`src/rtl/one_to_four_demux_tdm.sv`:
```
// TDM-to-4-lane demultiplexer: locks on frame_sync, assembles four lane samples
// and publishes them atomically on frame_out. Optional macro: DEMUX_STRICT_SYNC_EN.
module one_to_four_demux_tdm #(
  parameter int WIDTH = 1
) (
  input  logic               clk,
  input  logic               rst,
  input  logic [WIDTH-1:0]   din,
  input  logic               din_valid,
  input  logic               frame_sync,
  output logic [4*WIDTH-1:0] frame_out,
  output logic               out_valid,
  output logic [3:0]         lane_strobe,
  output logic [1:0]         lane_idx,
  output logic               locked,
  output logic               sync_err
);

  typedef enum logic {HUNT = 1'b0, RUN = 1'b1} state_t;

  state_t             state, state_n;
  logic [1:0]         cnt, cnt_n;
  logic [WIDTH-1:0]   hold   [3];
  logic [WIDTH-1:0]   hold_n [3];
  logic [4*WIDTH-1:0] frame_n;
  logic               out_valid_n;
  logic [3:0]         strobe_n;
  logic               sync_err_n;

  assign lane_idx = cnt;
  assign locked   = (state == RUN);

  // NOTE: every comb output gets its hold-current default first, so no path leaves a latch.
  always_comb begin
    state_n     = state;
    cnt_n       = cnt;
    hold_n      = hold;
    frame_n     = frame_out;
    out_valid_n = 1'b0;
    strobe_n    = 4'b0000;
    sync_err_n  = 1'b0;

    if (din_valid) begin
      if (state == HUNT) begin
        if (frame_sync) begin
          hold_n[0] = din;
          cnt_n     = 2'd1;
          state_n   = RUN;
          strobe_n  = 4'b0001;
        end
      end else if (frame_sync && (cnt != 2'd0)) begin
        // Early sync: drop the partial frame and realign on this sample as lane 0.
        sync_err_n = 1'b1;
        hold_n[0]  = din;
        cnt_n      = 2'd1;
        strobe_n   = 4'b0001;
`ifdef DEMUX_STRICT_SYNC_EN
      end else if (!frame_sync && (cnt == 2'd0)) begin
        sync_err_n = 1'b1;
        state_n    = HUNT;
        cnt_n      = 2'd0;
`endif
      end else begin
        strobe_n = 4'b0001 << cnt;
        cnt_n    = cnt + 2'd1;
        case (cnt)
          2'd0: hold_n[0] = din;
          2'd1: hold_n[1] = din;
          2'd2: hold_n[2] = din;
          default: begin
            frame_n     = {din, hold[2], hold[1], hold[0]};
            out_valid_n = 1'b1;
          end
        endcase
      end
    end
  end

  // NOTE: sequential state uses non-blocking assignments so all registers update from pre-edge values.
  always_ff @(posedge clk or posedge rst) begin
    if (rst) begin
      state       <= HUNT;
      cnt         <= 2'd0;
      // NOTE: the lane holding registers are reset too; they are a few flops, not a RAM.
      hold        <= '{default: '0};
      frame_out   <= '0;
      out_valid   <= 1'b0;
      lane_strobe <= 4'b0000;
      sync_err    <= 1'b0;
    end else begin
      state       <= state_n;
      cnt         <= cnt_n;
      hold        <= hold_n;
      frame_out   <= frame_n;
      out_valid   <= out_valid_n;
      lane_strobe <= strobe_n;
      sync_err    <= sync_err_n;
    end
  end

endmodule

```
`config.mk`:
```
export PLATFORM = ihp-sg13g2
export DESIGN_NAME = one_to_four_demux_tdm
export DESIGN_NICKNAME = d
export VERILOG_FILES = /design/src/rtl/one_to_four_demux_tdm.sv
export SDC_FILE = /design/constraint.sdc
export NUM_CORES = 1
export LEC_CHECK = 0
export ABC_CLOCK_PERIOD_IN_PS = 2700
export BUFFER_PORTS_ARGS = -buffer_cell sg13g2_buf_2
export CAP_MARGIN = 5
export CORE_AREA = 18 18 81 84
export DETAILED_ROUTE_END_ITERATION = 8
export DIE_AREA = 0 0 99 102
export PLACE_DENSITY = 0.45
export SLEW_MARGIN = 15
export SYNTH_ARGS = -nofsm -noshare
export SYNTH_HDL_FRONTEND = slang
export SYNTH_SLANG_ARGS = --single-unit
```
`constraint.sdc`:
```
create_clock -name clk -period 2.7 [get_ports clk]
set_clock_uncertainty 0.1 [all_clocks]
set_input_delay 0 -clock clk [delete_from_list [all_inputs] [get_ports clk]]
set_output_delay 0 -clock clk [all_outputs]
set_load 0.01 [all_outputs]
```
==> flow_summary.yaml, run 1 <==
cts:
  clkSlewWorstSetupHoldPaths_ns: 0.05
  cts_root_buf: "buf_2"
  htree_levels: 2
  clk_latency_ns: 0.18
  cts_buffers: 5
  cts_sinks: 15
  post-cts-setup-buffer-count: 0
  clock_path_buffers: 2
  cts_tree: "built"
power:
  clkPwrFrac_pct: 15.5
  peakVddDrop_uv: 694.8
  comb_power_share_pct: 15.5
  sequentialPowerShare_pct: 69.0
  intPower_mw: 0.4579
  swShare_pct: 18.19
  powerDensity_mw_per_mm2: 418.1
  total_power_mw: 0.5599
  switchingPower_mw: 0.1019
  p_leak_nw: 172.2
grt:
  metal2_usage_pct: 5.548
  gr-total-overflow: 0
  grt_pass1_vias: 454
  groute.layer.metal3.usage_pct: 5.611
  metal4_usage_pct: 0
  antenna_found_initial: 0
  grt-busiest-layer: "Metal3"
  grtUsageTotal_pct: 2.806
  grt_start_max_net_pins: 9
  grt_first_pass_wirelength_mm: 2.858
worst_setup_path:
  slowest_delay_ns: 0.36
  endpoint_kind: "flip-flop"
  path_cells: "or2_1, and4_1, dlygate4sd3_1"
  arrival_ns: 1.06
  startpoint: "lane_idx[0]"
  worstPathRequired_ns: 2.67
  criticalPathCategory: "flip-flop to flip-flop"
  r2r_slack_ns: 1.60
  r2r_start: "lane_idx[0]"
  crit_slowest_cell: "dlygate4sd3_1"
  crit_path_max_fanout: 5
  rr_endpoint: "sync_err"
  cp-start-kind: "flip-flop"
  reg2reg_depth: 3
die:
  core_mm2: 0.004010
  fp-row-count: 17
  die_h_um: 102
  n_tap_cell: 0
  dieArea_mm2: 0.01010
  io-pin-count: 18
  initial_utilization_pct: 27.01
  die_w_um: 99
timing:
  hold_viol_final: 0
  tightest_slew_ns: 0.2131
  max_slew_margin_pct: 91.50
  min_period_over_period_pct: 40.61
  setup_viol: 0
  finalSetupTns_ns: 0
  rsz0062_at_grt: "false"
  timing.fmax_mhz: 912.0
  drv_fanout: 0
  timing.final.max_slew_violations: 0
  period_minus_slack_ns: 1.097
  whs_ns: 0.08785
placement:
  io_buffers: 17
  dp_hpwl_mm: 1.342
  gp_congestion: 0.4944
  dpl-instance-area_mm2: 0.001223
detailed_routing:
  drcViolationCount: 0
  dr.pass1.iters: 2
  viasPerCell: 5.623
  vias: 388
  metal2_length_um: 828
  metal3_length_um: 963
  drt.antenna.violating_nets: 0
  post_drt_wl_per_cell_um: 25.96
  routed-wl-metal4_um: 0
  drt_wl_total_mm: 1.791
  drtIter0Drc: 18
logic_synthesis:
  syn-cell-area_mm2: 0.001083
  yosys.area_share.simple_pct: 11.73
  yosys-mux-area-fraction_pct: 11.73
  synth_compound_area_share_pct: 4.523
  synth_cells: 43
  syn-mean-instance-area_um2: 25.19
  synth-xor-area-share_pct: 0
  synth-seq-cells: 15
  synth_cell_types: 17
  synth_area_leaders: "dfrbpq_1 (68%), mux2_1 (12%), nor4_2 (4.0%)"
  synth_area_leader_cell: "dfrbpq_1"
  yosysWarnings: 1
  synth_comb_area_leader: "simple AND/OR/NAND/NOR gates"
  yosysSeqAreaShare_pct: 67.84
  syn_nets: 48
  synth_top_cell_area_share_pct: 67.84
run_status:
  outcome: "complete, no violations"
flow_run:
  max-cap-violations: 0
final_layout:
  num_antenna_cells: 0
  final_nets: 75
  layout-drive-gt1-share_pct: 37.68
  design_area_mm2: 0.001339
  final_core_util_pct: 33.39
  syn_to_final_growth_pct: 23.62
worst_hold_path:
  hold_path.class: "input port to async pin"
==> through the flow <==
stage / setup slack (ns) / std cells
after global placement: 1.726 / 59
after detailed placement: 1.698 / 59
final: 1.603 / 69
after floorplan: 1.775 / 43
after global routing: 1.547 / 69
after CTS: 1.615 / 69
==> cells by family after synthesis <==
family / Yosys count
compound gates: 5
buf+inv: 6
flops: 15
mux: 7
simple gates: 10
==> power by group through the flow <==
stage | Clock (mW) | Sequential, mW | Combinational [mW]
after floorplan | 0 | 0.395 | 0.0382
after global routing | 0.101 | 0.391 | 0.0972
after CTS | 0.0896 | 0.388 | 0.0902
after detailed placement | 0 | 0.392 | 0.0865
final | 0.0869 | 0.386 | 0.0868
after global placement | 0 | 0.393 | 0.0857
==> layer usage <==
layer / up-vias / share of wire, %
Metal1: 211 / -
Metal2: 177 / 46
Metal3: 0 / 54
Metal4: 0 / 0
Metal5: - / 0
==> worst max-delay path by stage <==
stage	depth (start not counted)	to	slack, ns
after detailed placement	3	frame_out[1]	1.70
after global routing	3	sync_err	1.55
after CTS	3	sync_err	1.62
after global placement	3	frame_out[3]	1.73
final	3	sync_err	1.60
after floorplan	4	frame_out[0]	1.77
==> worst max-delay path: cells and delay by family, from the launching register on <==
| family | cells | cell delay (ns) |
|---|---|---|
| buf+inv | 1 | 0.36 |
| flops | 1 | 0.24 |
| simple gates | 2 | 0.28 |
==> registers in the layout, indices dropped and copies added (netlist names) <==
register     count
frame_out        4
lane_idx         2
locked           1
lane_strobe      4
hold             3
sync_err         1
==> cells in the final DEF, fill, tap and decap left out <==
| master | count |
|---|---|
| o21ai_1 | 2 |
| inv_1 | 4 |
| a21oi_1 | 2 |
| and4_1 | 1 |
| a21o_1 | 1 |
| dfrbpq_1 | 15 |
| nor4_2 | 2 |
| inv_2 | 1 |
| mux2_1 | 7 |
| nand2_2 | 1 |
| dlygate4sd3_1 | 4 |
| nand2b_1 | 1 |
| or4_1 | 1 |
| nor3_1 | 1 |
| buf_1 | 1 |
| or2_1 | 2 |
| buf_2 | 22 |
| nand2_1 | 1 |
==> cell usage after synthesis, drive strengths merged <==
| master | n |
|---|---|
| nor3 | 1 |
| nor4 | 2 |
| mux2 | 7 |
| nand2b | 1 |
| and4 | 1 |
| or2 | 2 |
| a21o | 1 |
| inv | 4 |
| a21oi | 2 |
| nand2 | 2 |
| or4 | 1 |
| buf | 2 |
| dfrbpq | 15 |
| o21ai | 2 |
==> final cells by class <==
type | instances | area (um^2)
clock buffers | 5 | 45.36
clock inverters | 1 | 5.443
fillers | 271 | 2671
inverters | 4 | 23.59
multi-input cells | 22 | 303.0
flip-flops and latches | 15 | 734.8
repair buffers | 22 | 226.8
==> repair_timing <==
action / CTS / global route
endpoints found under the hold margin: 11 / 0
gates resized for setup: 0 / 0
setup endpoints to repair: 0 / 0
hold buffers: 4 / 0
Note: power is estimated with default switching activity, not from simulation.
==> run 2: changes to the inputs <==
Settings changed: ABC_AREA set to 1, ABC_CLOCK_PERIOD_IN_PS 2700 to 1100, PLACE_DENSITY 0.45 to 0.47.
Clock period 2.7 ns to 1.1 ns, I/O delays scaled along.
==> run 2 against run 1 <==
Against the previous run: core utilization rose by 2.6 points; setup slack got worse by 1.5 ns; combinational power grew to 2.9 times the previous value; hold slack gained 0.029 ns; cell count increased by 41%; synthesized area grew 4.9%; register-to-register slack worse by 1.5 ns; non-clock buffer count increased by 3; clock power increased by 140%; synthesized cell count grew 56%; wire length rose by 6.1%; critical path type is now input port to flip-flop; largest power group unchanged.
==> flow_summary.yaml, run 2 <==
run_status:
  outcome: "complete, no violations"
die:
  fp-row-count: 17
  n_tap_cell: 0
  die_h_um: 102
  dieArea_mm2: 0.01010
  die_w_um: 99
  initial_utilization_pct: 28.33
  core_mm2: 0.004010
  io-pin-count: 18
power:
  p_leak_nw: 165.8
  powerDensity_mw_per_mm2: 998.0
  peakVddDrop_uv: 3129
  total_power_mw: 1.441
timing:
  timing.final.max_slew_violations: 0
  timing.fmax_mhz: 970.9
  rsz0062_at_grt: "false"
  tightest_slew_ns: 0.2336
  setup_viol: 0
  max_slew_margin_pct: 90.68
  setup_slack_ns: 0.07006
  hold_viol_final: 0
  drv_fanout: 0
  period_minus_slack_ns: 1.030
  min_period_over_period_pct: 93.63
  finalSetupTns_ns: 0
grt:
  grt_first_pass_wirelength_mm: 3.211
  grt_pass1_vias: 533
  grt_start_max_net_pins: 9
  grtUsageTotal_pct: 3.171
  gr-total-overflow: 0
  antenna_found_initial: 0
detailed_routing:
  vias: 498
  drtIter0Drc: 43
  drt_wl_total_mm: 1.900
  viasPerCell: 5.134
  post_drt_wl_per_cell_um: 19.59
  dr.pass1.iters: 4
  drt.antenna.violating_nets: 0
  drcViolationCount: 0
placement:
  place_ws_ns: 0.1352
  dpl-instance-area_mm2: 0.001314
  dp_hpwl_mm: 1.469
  gp_congestion: 0.4787
  io_buffers: 17
cts:
  cts_sinks: 15
  htree_levels: 2
  clkSlewWorstSetupHoldPaths_ns: 0.05
  cts_buffers: 5
  cts_tree: "built"
  clock_path_buffers: 2
  clk_latency_ns: 0.18
  cts_root_buf: "buf_2"
  cts-resized-gates: 0
logic_synthesis:
  yosysSeqAreaShare_pct: 64.70
  syn_nets: 72
  synth_area_leaders: "dfrbpq_1 (65%), nand2_1 (15%), nand3_1 (8.0%)"
  synth_top_cell_area_share_pct: 64.70
  yosysWarnings: 1
  syn-cell-area_mm2: 0.001136
  synth_cell_types: 11
  synth-seq-cells: 15
  synth_ff_type: "dfrbpq_1"
  synth_cells: 67
  synth_area_leader_cell: "dfrbpq_1"
  ys_top_cells_by_count: "nand2_1 (23), dfrbpq_1 (15), nand3_1 (10), inv_1 (9), nor2_1 (3)"
  syn-mean-instance-area_um2: 16.95
  post-synth-top-count-cell: "nand2_1"
final_layout:
  final_common_cell: "nand2_1"
  syn_to_final_growth_pct: 27.16
  mostFrequentLayoutCells: "nand2_1 (23), buf_2 (22), dfrbpq_1 (15)"
  nFillCells: 270
  design_area_mm2: 0.001444
  final_core_util_pct: 36.02
  final_nets: 103
  num_antenna_cells: 0
  top_regs: "frame_out: 4 flops, lane_strobe: 4 flops, hold: 3 flops"
  layout-drive-gt1-share_pct: 26.80
worst_setup_path:
  arrival_ns: 0.99
  worstPathRequired_ns: 1.06
  cp-start-kind: "input port"
  criticalPathCategory: "input port to flip-flop"
  crit_path_max_fanout: 5
  endpoint_kind: "flip-flop"
flow_run:
  max-cap-violations: 0
worst_hold_path:
  hold_path.class: "input port to async pin"
==> run 2: cell types whose count changed in the layout (fill, tap and decap cells not counted), sizes merged, moves of 2 or more <==
cell	delta
nor4	-2
nor2	+4
a21oi	-2
buf	+3
or2	-2
o21ai	-2
nand3	+10
nand2	+23
inv	+5
mux2	-7
==> run 2: kinds of logic (layout without fill, tap and decap cells) <==
family | count (synthesis) | count (layout) | synth area share [%]
XOR/XNOR | 1 | 1 | 1.278
buffers and inverters | 10 | 40 | 4.952
AND/OR/NAND/NOR | 41 | 41 | 29.07
flip-flops | 15 | 15 | 64.70
==> run 2: routing by layer <==
metal   global-route usage [%]  routed length, um
Metal3                   5.686                956
Metal4                       0                 14
Metal2                   7.099                929
Metal5                       0                  0
==> run 2: where the power goes <==
| group | internal, mW | total, mW | switching (mW) |
|---|---|---|---|
| Clock | 0.0924 | 0.209 | 0.117 |
| Sequential | 0.929 | 0.981 | 0.0520 |
| Combinational | 0.121 | 0.252 | 0.130 |
==> run 2: through the flow <==
step / hold slack (ns) / instances
2_1_floorplan: 0.001557 / 67
3_3_place_gp: 0.1036 / 85
3_5_place_dp: 0.09992 / 85
4_1_cts: 0.1257 / 95
5_1_grt: 0.1445 / 97
6_report: 0.1169 / 97
==> run 2: worst paths after layout <==
check                      slack (ns)  depth (start not counted)    startpoint      endpoint
setup / recovery                 0.07                          5     din_valid      sync_err
setup reg to reg                 0.11                          3        locked      sync_err
min in group clk                 0.19                          2  frame_out[1]  frame_out[1]
hold / removal                   0.12                          2           rst       hold[2]
max in group asynchronous        0.66                          3           rst  frame_out[1]
hold reg to reg                  0.19                          2  frame_out[1]  frame_out[1]
==> run 2: final cells by class <==
type                       count  area (um^2)  share of cell area (%)
clock buffer                   5        45.36                   3.141
clock inverter                 1        5.443                  0.3769
inverter                       9        48.99                   3.392
multi-input combinational     42        344.7                   23.87
sequential                    15        734.8                   50.88
timing repair buffer          25        264.9                   18.34
==> run 2: timing repair <==
action	in CTS	in global routing
hold endpoints to repair	10	0
hold buffers	4	0
setup endpoints to repair	0	1
setup buffers	0	2
==> run 2: critical path, stage by stage <==
cell and delay (ns):
dlygate4sd3_1 0.35, buf_2 0.08, nand2_2 0.08, nor3_1 0.10, dlygate4sd3_1 0.38
